[config.mk]
export PLATFORM = ihp-sg13g2
export DESIGN_NAME = skinny_sbox8_hpc2_d_str_hs
export DESIGN_NICKNAME = d
export VERILOG_FILES = /design/src/rtl/skinny_sbox8_hpc2_d_str_hs.sv
export SDC_FILE = /design/constraint.sdc
export NUM_CORES = 1
export LEC_CHECK = 0
export BUFFER_PORTS_ARGS = -buffer_cell sg13g2_buf_2
export CAP_MARGIN = 20
export CORE_UTILIZATION = 49
export DETAILED_ROUTE_END_ITERATION = 10
export GPL_TIMING_DRIVEN = 0
export PLACE_DENSITY_LB_ADDON = 0.12
export REMOVE_ABC_BUFFERS = 1
export SYNTH_ARGS = -nofsm -noshare
export SYNTH_HDL_FRONTEND = slang
export SYNTH_SLANG_ARGS = --single-unit
[constraint.sdc]
create_clock -name clk -period 1.9 [get_ports clk]
set_input_delay 0.38 -clock clk [delete_from_list [all_inputs] [get_ports clk]]
set_output_delay 0.38 -clock clk [all_outputs]
set_load 0.02 [all_outputs]
[src/rtl/skinny_sbox8_hpc2_d_str_hs.sv]
// Masked SKINNY-128 8-bit S-box built from NS-share HPC2 AND gadgets,
// with a valid/ready handshake and an IDLE/BUSY/DONE control FSM.
// Optional macro SKINNY_SBOX_OUT_REFRESH_EN adds the r_out port and
// refreshes the output shares at the capture edge.
// Each layer computes f = (~x & ~y) ^ z. Complements go on share 0 only.
// The L0 first-stage registers load straight from si/r on the acceptance
// edge. From then on they reload identical values from the latched copies.
// This lets all four 2-cycle layers fit inside the 8 BUSY cycles.
module skinny_sbox8_hpc2_d_str_hs #(
  parameter  int NS = 2,
  localparam int RW = 4 * NS * (NS - 1)
) (
  input  logic            clk,
  input  logic            rst,
  input  logic [8*NS-1:0] si,
  input  logic [RW-1:0]   r,
  input  logic            in_valid,
  output logic            in_ready,
  output logic [8*NS-1:0] bo,
  output logic            out_valid,
  input  logic            out_ready
`ifdef SKINNY_SBOX_OUT_REFRESH_EN
  ,
  input  logic [8*(NS-1)-1:0] r_out
`endif
);

  localparam int NP = NS * (NS - 1) / 2;
  localparam logic [NS-1:0] SH0 = {{(NS - 1){1'b0}}, 1'b1};

  typedef enum logic [1:0] {S_IDLE, S_BUSY, S_DONE} state_t;

  // Position of the shared random bit r_ij (i < j) inside one gadget's slice.
  function automatic int pair_idx(input int i, input int j);
    return i * NS - (i * (i + 1)) / 2 + (j - i - 1);
  endfunction

  state_t          r_state, w_next;
  logic [2:0]      r_cnt;
  logic [8*NS-1:0] r_si, r_bo;
  logic [RW-1:0]   r_rnd;
  logic            w_accept, w_capture;
  logic [8*NS-1:0] w_src_si, w_res, w_mask;
  logic [RW-1:0]   w_src_r;

  logic [NS-1:0] w_b [8];
  logic [NS-1:0] w_x [8];
  logic [NS-1:0] w_y [8];
  logic [NS-1:0] w_z [8];
  logic [NS-1:0] w_a [8];

  assign in_ready  = (r_state == S_IDLE);
  assign out_valid = (r_state == S_DONE);
  assign bo        = r_bo;
  assign w_accept  = in_ready & in_valid;
  assign w_capture = (r_state == S_BUSY) && (r_cnt == 3'd7);
  assign w_src_si  = w_accept ? si : r_si;
  assign w_src_r   = w_accept ? r  : r_rnd;

  // Regroup the packed shares into per-bit share vectors.
  for (genvar k = 0; k < 8; k++) begin : g_bit
    for (genvar i = 0; i < NS; i++) begin : g_sh
      assign w_b[k][i] = w_src_si[8*i+k];
    end
  end

  // Layer schedule: gadget g produces a_g = f(x_g, y_g, z_g).
  assign w_x[0] = w_b[7]; assign w_y[0] = w_b[6]; assign w_z[0] = w_b[4];
  assign w_x[1] = w_b[3]; assign w_y[1] = w_b[2]; assign w_z[1] = w_b[0];
  assign w_x[2] = w_b[2]; assign w_y[2] = w_b[1]; assign w_z[2] = w_b[6];
  assign w_x[3] = w_a[0]; assign w_y[3] = w_a[1]; assign w_z[3] = w_b[5];
  assign w_x[4] = w_a[1]; assign w_y[4] = w_b[3]; assign w_z[4] = w_b[1];
  assign w_x[5] = w_a[2]; assign w_y[5] = w_a[3]; assign w_z[5] = w_b[7];
  assign w_x[6] = w_a[3]; assign w_y[6] = w_a[0]; assign w_z[6] = w_b[3];
  assign w_x[7] = w_a[4]; assign w_y[7] = w_a[5]; assign w_z[7] = w_b[2];

  // HPC2 gadgets. The operands are ~x and ~y.
  // The cross product for share pair (i, j) is kept in a register of its own.
  // The diagonal element carries b_i with no mask, which gives the a_i*b_i term.
  for (genvar g = 0; g < 8; g++) begin : g_and
    logic [NS-1:0] w_ga, w_gb, w_c;
    assign w_ga = w_x[g] ^ SH0;
    assign w_gb = w_y[g] ^ SH0;
    for (genvar i = 0; i < NS; i++) begin : g_i
      logic [NS-1:0] w_uv;
      for (genvar j = 0; j < NS; j++) begin : g_j
        logic w_rnd, r_rb, r_rr, r_u, r_v;
        if (i == j) begin : g_diag
          assign w_rnd = 1'b0;
        end else begin : g_off
          assign w_rnd = w_src_r[g*NP + pair_idx((i < j) ? i : j, (i < j) ? j : i)];
        end
        // Stage 1 registers b_j ^ r_ij and r_ij. Stage 2 gates each of them with a_i.
        // NOTE: gadget registers are cleared on reset as well, so that a stale
        // share from an aborted evaluation never meets fresh randomness.
        always_ff @(posedge clk) begin
          if (rst) begin
            r_rb <= 1'b0;
            r_rr <= 1'b0;
            r_u  <= 1'b0;
            r_v  <= 1'b0;
          end else begin
            r_rb <= w_gb[j] ^ w_rnd;
            r_rr <= w_rnd;
            r_u  <= ~w_ga[i] & r_rr;
            r_v  <= w_ga[i] & r_rb;
          end
        end
        assign w_uv[j] = r_u ^ r_v;
      end
      assign w_c[i] = ^w_uv;
    end
    assign w_a[g] = w_c ^ w_z[g];
  end

  // Output bit map, identical for every share.
  for (genvar i = 0; i < NS; i++) begin : g_out
    assign w_res[8*i +: 8] = {w_a[3][i], w_a[0][i], w_a[1][i], w_a[6][i],
                              w_a[4][i], w_a[2][i], w_a[5][i], w_a[7][i]};
  end

`ifdef SKINNY_SBOX_OUT_REFRESH_EN
  logic [7:0] w_mask0;
  // Share 0 absorbs the XOR of all refresh bytes so the unmasked value is unchanged.
  always_comb begin
    w_mask0 = 8'h00;
    for (int i = 0; i < NS - 1; i++) w_mask0 ^= r_out[8*i +: 8];
  end
  assign w_mask[7:0] = w_mask0;
  for (genvar i = 1; i < NS; i++) begin : g_refresh
    assign w_mask[8*i +: 8] = r_out[8*(i-1) +: 8];
  end
`else
  assign w_mask = '0;
`endif

  // Next-state logic of the handshake FSM.
  // NOTE: w_next gets its default before the case statement, so no branch can infer a latch.
  always_comb begin
    w_next = r_state;
    case (r_state)
      S_IDLE:  if (in_valid) w_next = S_BUSY;
      S_BUSY:  if (r_cnt == 3'd7) w_next = S_DONE;
      S_DONE:  if (out_ready) w_next = S_IDLE;
      default: w_next = S_IDLE;
    endcase
  end

  // State, cycle counter, latched operands and output capture.
  // NOTE: non-blocking assignments, so every register samples pre-edge values.
  always_ff @(posedge clk) begin
    if (rst) begin
      r_state <= S_IDLE;
      r_cnt   <= 3'd0;
      r_si    <= '0;
      r_rnd   <= '0;
      r_bo    <= '0;
    end else begin
      r_state <= w_next;
      if (w_accept) begin
        r_si  <= si;
        r_rnd <= r;
        r_cnt <= 3'd0;
      end else if (r_state == S_BUSY && r_cnt != 3'd7) begin
        r_cnt <= r_cnt + 3'd1;
      end
      if (w_capture) r_bo <= w_res ^ w_mask;
    end
  end

endmodule

=== Word level (Yosys, flattened, before mapping) ===
Cells that the tools add are included.
W data, S select, Z words.

* Reduce and logical (&&, ||, !) cells: 21
* Add/subtract/negate cells: 1
* Bitwise logic cells: 108
* Muxes and demuxes: 6
* Equal/unequal tests: 7

{| class="wikitable"
|+ Operator list
! operator !! number
|-
| $and A1 B1 Y1 || 49
|-
| $reduce_xor A2 Y1 || 16
|-
| $xor A1 B1 Y1 || 32
|-
| $not A1 Y1 || 19
|-
| $mux W16 || 1
|-
| $xor A2 B2 Y2 || 8
|-
| $mux W8 || 1
|-
| $mux W2 || 3
|-
| $pmux W2 S3 || 1
|-
| $ne A2 B2 Y1 const B || 2
|-
| $add A3 B1 Y3 const B || 1
|-
| $eq A3 B3 Y1 const B || 1
|-
| $ne A3 B3 Y1 const B || 1
|-
| $reduce_and A3 Y1 || 1
|-
| $eq A2 B1 Y1 const B || 1
|-
| $eq A2 B2 Y1 const B || 1
|-
| $logic_and A1 B1 Y1 || 2
|-
| $logic_not A2 Y1 || 1
|-
| $ne A2 B1 Y1 const B || 1
|-
| $reduce_or A2 Y1 || 1
|}

* Register bits: 133
* Logic and storage cells: 236
* Input port bits: 28
* Output and inout port bits: 18

=== Logic depth before layout (Yosys ltp) ===
Gate-level depths: netlist of the first run.

* Word-level depth: 6
* Mapped depth: 7
* Mapped depth without buffers: 5

=== Least setup slack after synthesis of the first run ===
Ideal clock, no wire load.

* Kind: input-to-reg
* Start point: input port in_valid
* End point: register g_and[7].g_i[1].g_j[0].r_rb
* Setup time: 0.122 ns
* Arrival: 1.122 ns
* Stages: 6
* Path slack: 0.656 ns
* Required time: 1.778 ns
* Path buffers: 2
* Cell sequence: and2_2 -> buf_8 -> buf_16 -> mux2_2 -> xnor2_1 -> mux2_1

* Longest elaborated chain between the ends: 5
* Elaborated cells on any way between the ends: 6
* Classes of those cells: mux: 2; bitwise: 4

{| class="wikitable"
|+ Ends and longest elaborated chain
! item !! line !! text
|-
| start: declaration || 17 || <nowiki>input logic in_valid,</nowiki>
|-
| $and A1 B1 Y1 (*) || 55 || <nowiki>assign w_accept = in_ready & in_valid;</nowiki>
|-
| $mux W16 || - ||
|-
| $xor A2 B2 Y2 || 113 || <nowiki>assign w_a[g] = w_c ^ w_z[g];</nowiki>
|-
| $not A1 Y1 (no source line) || - ||
|-
| $xor A1 B1 Y1 (*) || 103 || <nowiki>r_rb <= w_gb[j] ^ w_rnd;</nowiki>
|-
| end signal: assignment || 103 ||
|-
| end: declaration || 87 || <nowiki>logic w_rnd, r_rb, r_rr, r_u, r_v;</nowiki>
|}

Mark *: on every way between the ends. The rest lies on a longest branch, timed or not.
A chain may end at the register's enable or synchronous reset.

=== Worst setup path in the final report of the first run ===
* Start point: register r_state[0]
* End point: register g_and[3].g_i[0].g_j[1].r_rb

* Longest elaborated chain between the ends: 5
* Elaborated cells on any way between the ends: 6
* Classes of those cells: mux: 2; bitwise: 3; reduce/logical: 1

{| class="wikitable"
|+ Ends and longest elaborated chain
! item !! line !! text
|-
| start: declaration || 38 || <nowiki>state_t r_state, w_next;</nowiki>
|-
| start signal: assignment || 159 || <nowiki>r_state <= w_next;</nowiki>
|-
| $logic_not A2 Y1 (*) || 52 || <nowiki>assign in_ready = (r_state == S_IDLE);</nowiki>
|-
| $and A1 B1 Y1 (*) || 55 ||
|-
| $mux W16 || - ||
|-
| $xor A2 B2 Y2 || 113 ||
|-
| $xor A1 B1 Y1 (*) || 103 ||
|-
| end signal: assignment || 103 ||
|-
| end: declaration || 87 ||
|}

Marks and branches as above.

==> results.md, run 1 <==
- Synth top area cells: dfrbpq_1 (65%), xnor2_1 (8.1%), mux2_1 (3.8%), nor2b_1 (3.5%), nor2_1 (2.9%)
- Die Ht: 171 um
- Finished Layout Cells: 645
- GPL Wtd Cong: 0.474
- Initial antenna violation count: 0
- GRT Overall Usage: 0.0683
- First-pass GRT wire length: 21,900 um
- Sequential power share: 0.601
- Synth cell types: 26
- Initial Util: 0.506
- Failing checks: max-fanout violations
- Switching pwr: 1000 uW
- Pint: 5100 uW
- Leak: approximately 0.47 uW
- Critical path peak fanout: 8
- Share of the synthesized area in the top cell type: 0.652
- Ant. Diodes: 0
- Avg Cell Area, Syn: 22.1 sq um
- Setup violators final: 0
- Peak supply drop: 6.86 mV
- Max-Cap Viols: 0
- Dpl cells: slightly below 600
- CTS root buffer: buf_4
- Vias per inst: 4.65
- Post-DR wirelength/cell: 21.6 um
- Commonest register cell after synthesis: dfrbpq_1
- Largest net degree at the start of global routing: 17
- Status: complete, but fails checks
- Period minus WS final: 1.66 ns
- Number of nets in the layout: 668
- Yosys reg bits: approximately 120
- Port Buffer Count: 45
- Part of the cycle the worst path needs: 0.875
- Mapped cell area: just over 0.009 sq mm
- Worst-Skew Late Latency: roughly 0.42 ns
- Clock sinks: 121
- RSZ-0062 raised after global routing: no
- Part of the power in the clock network: 0.329
- Sw frac: 0.164
- Area grow syn2layout: 24.3%
- TritonCTS Buffers: 49
- Largest area contributor in the netlist: dfrbpq_1
- Ys Warns: 1
- Final wirelength: 13,900 um
- Gate power share: 0.070
- WS Path Type: reg2reg
- Post-DP HPWL: 10,200 um
- Clk buf depth: 3
- Worst-Margin Slew: 0.335 ns
- Crit end category: flop
- Rows: 35
- DIE WIDTH: 171 um
- Hold Violations, Final: 0
- Relative slew slack: 0.866
- Register area share after synthesis: 0.652
- Core area: roughly 0.018 sq mm
- DRC Markers: 0
- H-tree depth: 5
- Max Slew Vio Count: 0
- Total gr overflow: 0
- Pwr Density: 540 mW/mm^2
- Hold crit path type: in2reg
- Worst slack, placed: -0.116 ns
- Setup ws final: 0.237 ns
- Number of routed nets with antenna violations: 0
- Share of cells above drive strength 1: 0.174
- Mapped Cells: 412
- Routed vias: 3,001
- Die area: 0.0293 sq mm
- Vias in the first global route: approximately 3,300
- # fillers: 925
- Fmax: 601 MHz
- Num ports: 46
- DR iter-0 viols: 148
- Clock skew: 0.00610 ns
- CP Data Required Time: 2.20 ns
- Max-fanout violation count: 1
- Data arrival, critical path: 1.97 ns
- CTS tree: done
- Hold_buf cts: 0
- Clock-pin slew on the worst setup and hold paths: 0.04 ns
- Well Taps: 0
- CP startpoint kind: flop
- Fin Hold WS: 0.185 ns
- 1st-pass router iterations: 4
- Power Total: between 6000 and 7000 uW
==> worst max-delay path, stage by stage (launching register included) <==
cell      delay (ns)
dfrbpq_1        0.23
nor2_2          0.08
and2_2          0.11
buf_1           0.14
buf_1           0.27
mux2_2          0.25
xnor2_1         0.24
mux2_1          0.22
==> power by group through the flow <==
stage                     sequential, uW  clock (uW)  combinational, uW
after floorplan                     3690           0                300
after global placement              3700           0                400
after detailed placement            3700           0                417
after CTS                           3670        2040                420
after global routing                3670        2180                480
final                               3670        2010                427
==> per-stage QoR <==
stage	instance area [sq um]	util	setup TNS, ns
2_1_floorplan	9800	-	0
3_3_place_gp	10200	0.568	-3.50
3_5_place_dp	10400	0.577	-0.766
4_1_cts	11300	0.627	0
5_1_grt	11300	0.629	0
6_report	11300	0.629	0
==> what timing repair did <==
| item | 4_1_cts | 5_1_grt |
|---|---|---|
| setup buffers | 0 | 2 |
| endpoints found under the setup margin | 0 | 3 |
| resized for setup | 0 | 1 |
| hold endpoints to repair | 0 | 0 |
==> placed cells by master, fill, tap and decap left out, drive strengths merged <==
cell,netlist,layout
nand2,17,17
tiehi,1,121
a21o,1,1
and3,1,1
nor4,1,1
buf,14,120
xor2,9,9
mux2,32,32
a21oi,2,2
nor3,24,24
and2,17,17
nor2b,35,35
xnor2,51,51
nand3b,1,1
and4,1,1
a22oi,1,1
o21ai,16,16
nor2,37,37
dfrbpq,121,121
nand2b,7,7
inv,23,30
==> area by class of cell <==
type	instances	area (sq um)	area share
Multi-Input combinational cell	253	2860	0.253
Timing Repair Buffer	71	615	0.0544
Clock buffer	49	856	0.0758
Inverter	23	125	0.0111
Sequential cell	121	5930	0.524
Clock inverter	7	38.1	0.00337
Tie cell	121	878	0.0777
==> cells in the mapped netlist, types with 2 or more instances <==
cell type,number
nand2_1,17
inv_1,23
mux2_1,19
nor2_1,36
and2_1,16
mux2_2,13
o21ai_1,16
nor2b_1,35
buf_1,11
dfrbpq_1,121
nand2b_1,7
a21oi_1,2
xnor2_1,51
nor3_1,24
buf_8,2
xor2_1,9
==> layer usage <==
layer	routed length, um	up-vias	track usage
Metal2	8130	1233	0.178
Metal3	5630	11	0.102
Metal5	0	-	0
Metal4	148	0	0.00140
Metal1	-	1757	-
==> flip-flops by register name, indices dropped and copies added (netlist names) <==
signal              count
g_and.g_i.g_j.r_v      32
g_and.g_i.g_j.r_rb     28
bo                     16
g_and.g_i.g_j.r_u      16
r_si                   16
r_rnd                   8
r_cnt                   3
r_state                 2
==> worst paths after layout <==
| path | to | slack [ns] | cells after the start | startpoint |
|---|---|---|---|---|
| worst max-delay path | g_and[3].g_i[0].g_j[1].r_rb | 0.24 | 7 | r_state[0] |
| worst min-delay path | g_and[0].g_i[1].g_j[0].r_u | 0.18 | 3 | si[15] |
| worst max register to register | g_and[3].g_i[0].g_j[1].r_rb | 0.24 | 7 | r_state[0] |
| worst min register to register | g_and[3].g_i[0].g_j[0].r_v | 0.26 | 2 | g_and[3].g_i[0].g_j[0].r_rb |
==> cell families (layout without fill, tap and decap cells) <==
group / count (synthesis) / count (layout) / synth area share
xor+xnor: 60 / 60 / 0.0957
flops: 121 / 121 / 0.652
compound gates: 20 / 20 / 0.0205
other cells: 1 / 121 / 0.000798
mux: 32 / 32 / 0.0664
simple gates: 141 / 141 / 0.132
buf+inv: 37 / 150 / 0.0327
(Power assumes the default switching activity.)
==> run 2: changes to the inputs <==
Settings changed: CTS_BUF_LIST from default to sg13g2_buf_16.
==> run 2 against run 1 <==
The run still ends with max-fanout violations unresolved; first-iteration DRC count is 36% lower; total power grew 48%; clock power grew 140%; highest routed layer unchanged; clock skew down 0.0023 ns; final area up 12%; non-clock buffer count fell by 1; maximum frequency down 4.9%; worst setup slack got worse by 0.086 ns; largest cell class unchanged; global-route usage increased by 0.22 points; critical path type unchanged; die area did not move.
==> results.md, run 2 (synthesis gave the netlist of run 1 again) <==
- RSZ-0062 raised after global routing: no
- Total gr overflow: 0 (unchanged)
- DR iter-0 viols: 95 (-36%)
- Power Total: 9020 uW (+48%)
- Flop-to-flop setup slack: 0.15 ns (-0.09 ns)
- Number of routed nets with antenna violations: 0 (unchanged)
- Gr busiest metal: Metal2
- Max reg flops: 32 (unchanged)
- Peak supply drop: 4.65 mV (-32%)
- Die Ht: 171 um (unchanged)
- Worst reg2reg path depth: 7 (unchanged)
- CTS root buffer: buf_16
- Fmax: 572 MHz (-4.9%)
- Max-fanout violation count: 1 (unchanged)
- GRT Overall Usage: 0.0705 (+0.00218)
- Final wirelength: 14,200 um (+2.3%)
- Post-CTS resize count: 0 (unchanged)
- Final Cell Area: 0.0127 sq mm (+12%)
- Largest registers: g_and.g_i.g_j.r_v: 32 flops, g_and.g_i.g_j.r_rb: 28 flops
- Rows: 35 (unchanged)
- # fillers: 780 (-16%)
- Hold EP: g_and[1].g_i[0].g_j[1].r_v
- Dpl cells: 587 (unchanged)
- Initial antenna violation count: 0 (unchanged)
- Worst R2R Start: r_state[0]
- Placed instance area: 0.0104 sq mm (unchanged)
- CP startpoint kind: flop
- Post-DR wirelength/cell: 22.1 um (+2.5%)
- Ant. Diodes: 0 (unchanged)
- Failing checks: max-fanout violations
- Hold Crit Start: g_and[1].g_i[0].g_j[1].r_rb
- Metal4 Usage GRT: 0 (-0.00140)
- Largest net degree at the start of global routing: 17 (unchanged)
- DRC Markers: 0 (unchanged)
- Finished Layout Cells: 644 (-0.16%)
- Die area: 0.0293 sq mm (unchanged)
- TritonCTS Buffers: 49 (unchanged)
- DIE WIDTH: 171 um (unchanged)
- Clock-pin slew on the worst setup and hold paths: 0.02 ns (-0.02 ns)
- Clk buf depth: 3 (unchanged)
- Clock sinks: 121 (unchanged)
- Fin Hold WS: 0.251 ns (+0.0657 ns)
- Relative slew slack: 0.868 (+0.00148)
- WS Path Type: reg2reg
- CTS tree: done
- CP Data Required Time: 2.06 ns (-0.14 ns)
- Metal3 GRT Util: 0.106 (+0.00434)
- Most frequent cells in the layout: dfrbpq_1 (121), tiehi (121), xnor2_1 (51)
- Crit end category: flop
- 1st-pass router iterations: 4 (unchanged)
- Initial Util: 0.506 (unchanged)
- H-tree depth: 5 (unchanged)
- Reg area: 0.00593 sq mm (unchanged)
- Port Buffer Count: 45 (unchanged)
- Register name with the most flops: g_and.g_i.g_j.r_v
- Clock skew: 0.00378 ns (-0.00233 ns)
- Num ports: 46 (unchanged)
- Hold crit path type: reg2reg
- Area grow syn2layout: 39.2%
- Data arrival, critical path: 1.91 ns (-0.06 ns)
- Capturing point of the worst reg2reg path: g_and[6].g_i[0].g_j[1].r_rb
- Part of the cycle the worst path needs: 0.920 (+0.0454)
- Post-DP HPWL: 10,200 um (unchanged)
- Vias per inst: 4.70 (+0.96%)
- Critical path peak fanout: 8 (unchanged)
- Vias in the first global route: 3,323 (+1.2%)
- Setup ws final: 0.151 ns (-0.0862 ns)
- Share of cells above drive strength 1: 0.172 (-0.00128)
- Status: complete, but fails checks
- Max Slew Vio Count: 0 (unchanged)
- GPL Wtd Cong: 0.474 (unchanged)
- Number of nets in the layout: 667 (-0.15%)
- Pwr Density: 712 mW/mm^2 (+32%)
- First-pass GRT wire length: 22,400 um (+2.3%)
- Period minus WS final: 1.75 ns (+0.0862 ns)
- Well Taps: 0 (unchanged)
- Worst-Skew Late Latency: 0.28 ns (-0.14 ns)
- Number of cells on the worst hold path: 1 (-2)
- Metal2 usage: 0.184 (+0.00575)
- Core area: 0.0180 sq mm (unchanged)
- Max-Cap Viols: 0 (unchanged)
- Worst-Margin Slew: 0.332 ns (-0.00370 ns)
- Leak: 0.441 uW (-6.5%)
- Hold Violations, Final: 0 (unchanged)
- Worst slack, placed: -0.116 ns (unchanged)
- Setup violators final: 0 (unchanged)
- Area of the multi-input gates: 0.00286 sq mm (unchanged)
- Routed vias: 3,025 (+0.80%)
-- run 2: changes by cell type in the layout (fill, tap and decap cells not counted) --
cell	before	now
buf_8	17	1
buf_16	0	49
buf_2	46	45
buf_4	33	0
-- run 2: final cells by class --
class                   count  share of cell area
clock buffers              49               0.176
clock inverters             7             0.00301
inverters                  23             0.00989
multi-input cells         253               0.226
flip-flops and latches    121               0.468
tie cells                 121              0.0694
repair buffers             70              0.0479
-- run 2: repair_timing --
action                                  in CTS  in global routing
endpoints found under the setup margin       0                  2
setup buffers                                0                  1
endpoints found under the hold margin        0                  0
hold buffers                                 0                  0
-- run 2: per-stage QoR --
step / setup TNS (ns) / utilization
after floorplan: 0 / -
final: 0 / 0.705
after global routing: 0 / 0.705
after CTS: 0 / 0.703
after global placement: -3.50 / 0.568
after detailed placement: -0.766 / 0.577
-- run 2: how the worst max path moves through the flow --
stage | to | from | slack, ns | cells after the start
2_1_floorplan | g_and[6].g_i[0].g_j[1].r_rb | in_valid | 0.51 | 4
3_3_place_gp | bo[6] | rst | -0.25 | 4
3_5_place_dp | bo[6] | rst | -0.12 | 9
4_1_cts | g_and[6].g_i[1].g_j[0].r_rb | r_state[0] | 0.07 | 7
5_1_grt | g_and[6].g_i[0].g_j[1].r_rb | r_state[0] | 0.01 | 7
6_report | g_and[6].g_i[0].g_j[1].r_rb | r_state[0] | 0.15 | 7
-- run 2: critical path: stages (launching register included) --
cell and delay [ns]:
dfrbpq_1 0.22, nor2_2 0.08, and2_2 0.11, buf_1 0.14
buf_1 0.30, mux2_2 0.26, xnor2_1 0.28, mux2_1 0.23
-- run 2: report_power, final --
part	internal, uW	switching (uW)	total (uW)
registers	3650	30.8	3680
clock network	3740	1170	4910
logic	204	226	430
-- run 2: metal layers --
metal   vias up  wire (um)  share of wire
Metal1     1759          -              -
Metal3       15       5630           0.40
Metal5        -          0              0
Metal4        0         55         0.0039
Metal2     1251       8550           0.60
==> run 3: changes to the inputs <==
Clock period 1.9 ns to 1.8 ns, I/O delays scaled along.
==> run 3 against run 2 <==
The flow still finishes with violations (max-fanout violations); combinational power increased by 6.0%; maximum frequency increased by 6.5%; flip-flop and latch count unchanged; count of clock-buffer cells in the layout unchanged; via count increased by 0.73%; hold slack about the same; register-to-register slack about the same; core utilization increased by 0.071 points; clock power increased by 5.5%; critical endpoint unchanged; total power increased by 5.6%; die area unchanged; clock skew about the same.
==> results.md, run 3 (synthesis gave the netlist of run 1 again) <==
- Clk buf depth: 3 (unchanged)
- Worst-Skew Late Latency: 0.28 ns (about the same)
- GRT Overall Usage: 0.0706 (+0.000102)
- Post-DR wirelength/cell: 22.2 um (+0.38%)
- Register name with the most flops: g_and.g_i.g_j.r_v
- Vias in the first global route: 3,326 (+0.090%)
- Post-DP HPWL: 10,200 um (unchanged)
- Max-Cap Viols: 0 (unchanged)
- CP startpoint kind: flop
- Crit end category: flop
- Ant. Diodes: 0 (unchanged)
- Hold crit path type: reg2reg
- Initial antenna violation count: 0 (unchanged)
- Critical path peak fanout: 8 (unchanged)
- Largest registers: g_and.g_i.g_j.r_v: 32 flops, g_and.g_i.g_j.r_rb: 28 flops
- Relative slew slack: 0.866 (-0.00135)
- Slowest stage cell, crit path: xnor2_1
- Clock skew: 0.00418 ns (+0.000403 ns)
- Vias per inst: 4.72 (+0.57%)
- Crit path buf inv count: 2 (unchanged)
- Well Taps: 0 (unchanged)
- Data arrival, critical path: 1.80 ns (-0.11 ns)
- Number of nets in the layout: 668 (+0.15%)
- Max reg flops: 32 (unchanged)
- Peak supply drop: 9.45 mV (+100%)
- Area grow syn2layout: 39.3%
- Clock sinks: 121 (unchanged)
- Largest net degree at the start of global routing: 17 (unchanged)
- GPL Wtd Cong: 0.474 (unchanged)
- Total gr overflow: 0 (unchanged)
- RSZ-0062 raised after global routing: no
- Rows: 35 (unchanged)
- Crit path largest cell delay: 0.28 ns (-0.02 ns)
- Most frequent cells in the layout: dfrbpq_1 (121), tiehi (121), xnor2_1 (51)
- Period minus WS final: 1.64 ns (-0.106 ns)
- Die Ht: 171 um (unchanged)
- CTS root buffer: buf_16
- Status: complete, but fails checks
- Max Slew Vio Count: 0 (unchanged)
- Failing checks: max-fanout violations
- Die area: 0.0293 sq mm (unchanged)
- Fin util: 0.705 (+0.000706)
- Dpl cells: 587 (unchanged)
- Hold Violations, Final: 0 (unchanged)
- Pwr Density: 751 mW/mm^2 (+5.5%)
- Routed vias: 3,047 (+0.73%)
- 1st-pass router iterations: 4 (unchanged)
- Worst-Margin Slew: 0.335 ns (+0.00339 ns)
- DR iter-0 viols: 93 (-2.1%)
- Leak: 0.441 uW (about the same)
- Max-fanout violation count: 1 (unchanged)
- Finished Layout Cells: 645 (+0.16%)
- Worst slack, placed: -0.196 ns (-0.0800 ns)
- Initial Util: 0.506 (unchanged)
- CP Cell Sequence: nor2_2 -> and2_2 -> buf_1 -> buf_2 -> mux2_2 -> xnor2_1 -> mux2_1
- Share of cells above drive strength 1: 0.177 (+0.00438)
- DRC Markers: 0 (unchanged)
- CP Data Required Time: 1.96 ns (-0.10 ns)
- DIE WIDTH: 171 um (unchanged)
- Port Buffer Count: 45 (unchanged)
- TritonCTS Buffers: 49 (unchanged)
- Num ports: 46 (unchanged)
- Crit-path leading delay family: multiplexers
- First-pass GRT wire length: 22,400 um (+0.16%)
- Part of the cycle the worst path needs: 0.913 (-0.00788)
- H-tree depth: 5 (unchanged)
- WS Path Type: reg2reg
- Core area: 0.0180 sq mm (unchanged)
- Setup ws final: 0.157 ns (+0.00624 ns)
- Fmax: 609 MHz (+6.5%)
- Clock-pin slew on the worst setup and hold paths: 0.02 ns (about the same)
- Final wirelength: 14,300 um (+0.53%)
- Number of routed nets with antenna violations: 0 (unchanged)
- Setup violators final: 0 (unchanged)
- CTS tree: done
-- run 3: cell count changes in the layout (fill, tap and decap cells not counted), sizes merged --
cell  change
buf       +1
-- run 3: worst reg2reg max path, stage by stage, from the launching register on --
cell	delay (ns)
dfrbpq_1	0.22
nor2_2	0.08
and2_2	0.11
buf_1	0.15
buf_2	0.22
mux2_2	0.23
xnor2_1	0.28
mux2_1	0.23
-- run 3: stage by stage --
step	setup TNS (ns)	hold WS, ns	total power [uW]	instance area [sq um]
after floorplan	0	0.243	4220	9800
after global placement	-4.82	0.247	4330	10200
after detailed placement	-1.95	0.246	4350	10400
after CTS	0	0.252	9570	12700
after global routing	0	0.251	9780	12700
final	0	0.251	9520	12700
-- run 3: layout make-up --
type | instances | area, sq um
Clock buffer | 49 | 2220
Inverter | 23 | 125
Clock inverter | 7 | 38.1
Sequential cell | 121 | 5930
Timing Repair Buffer | 71 | 619
Multi-Input combinational cell | 253 | 2860
Fill cell | 777 | 5300
Tie cell | 121 | 878
-- run 3: layer usage --
layer	track usage	vias up	routed length (um)	share of wire
Metal5	0	-	0	0
Metal4	0	0	147	0.010
Metal3	0.106	22	5650	0.39
Metal2	0.184	1265	8510	0.59
Metal1	-	1760	-	-
-- run 3: path summary, 6_finish.rpt --
check	depth (start not counted)	start	slack, ns	to
worst max-delay path	7	r_state[0]	0.16	g_and[6].g_i[0].g_j[1].r_rb
worst min-delay path	1	g_and[1].g_i[0].g_j[1].r_rb	0.25	g_and[1].g_i[0].g_j[1].r_v
worst max register to register	7	r_state[0]	0.16	g_and[6].g_i[0].g_j[1].r_rb
worst min register to register	1	g_and[1].g_i[0].g_j[1].r_rb	0.25	g_and[1].g_i[0].g_j[1].r_v
-- run 3: where the power goes --
group / switching, uW / internal [uW] / total, uW
Clock: 1230 / 3950 / 5180
Combinational: 239 / 217 / 456
Sequential: 32.4 / 3850 / 3880
-- run 3: what timing repair did --
action,in CTS,in global routing
setup buffers,2,0
hold buffers,0,0
hold endpoints to repair,0,0
resized for setup,0,3
pin swaps,0,0
setup endpoints to repair,1,10
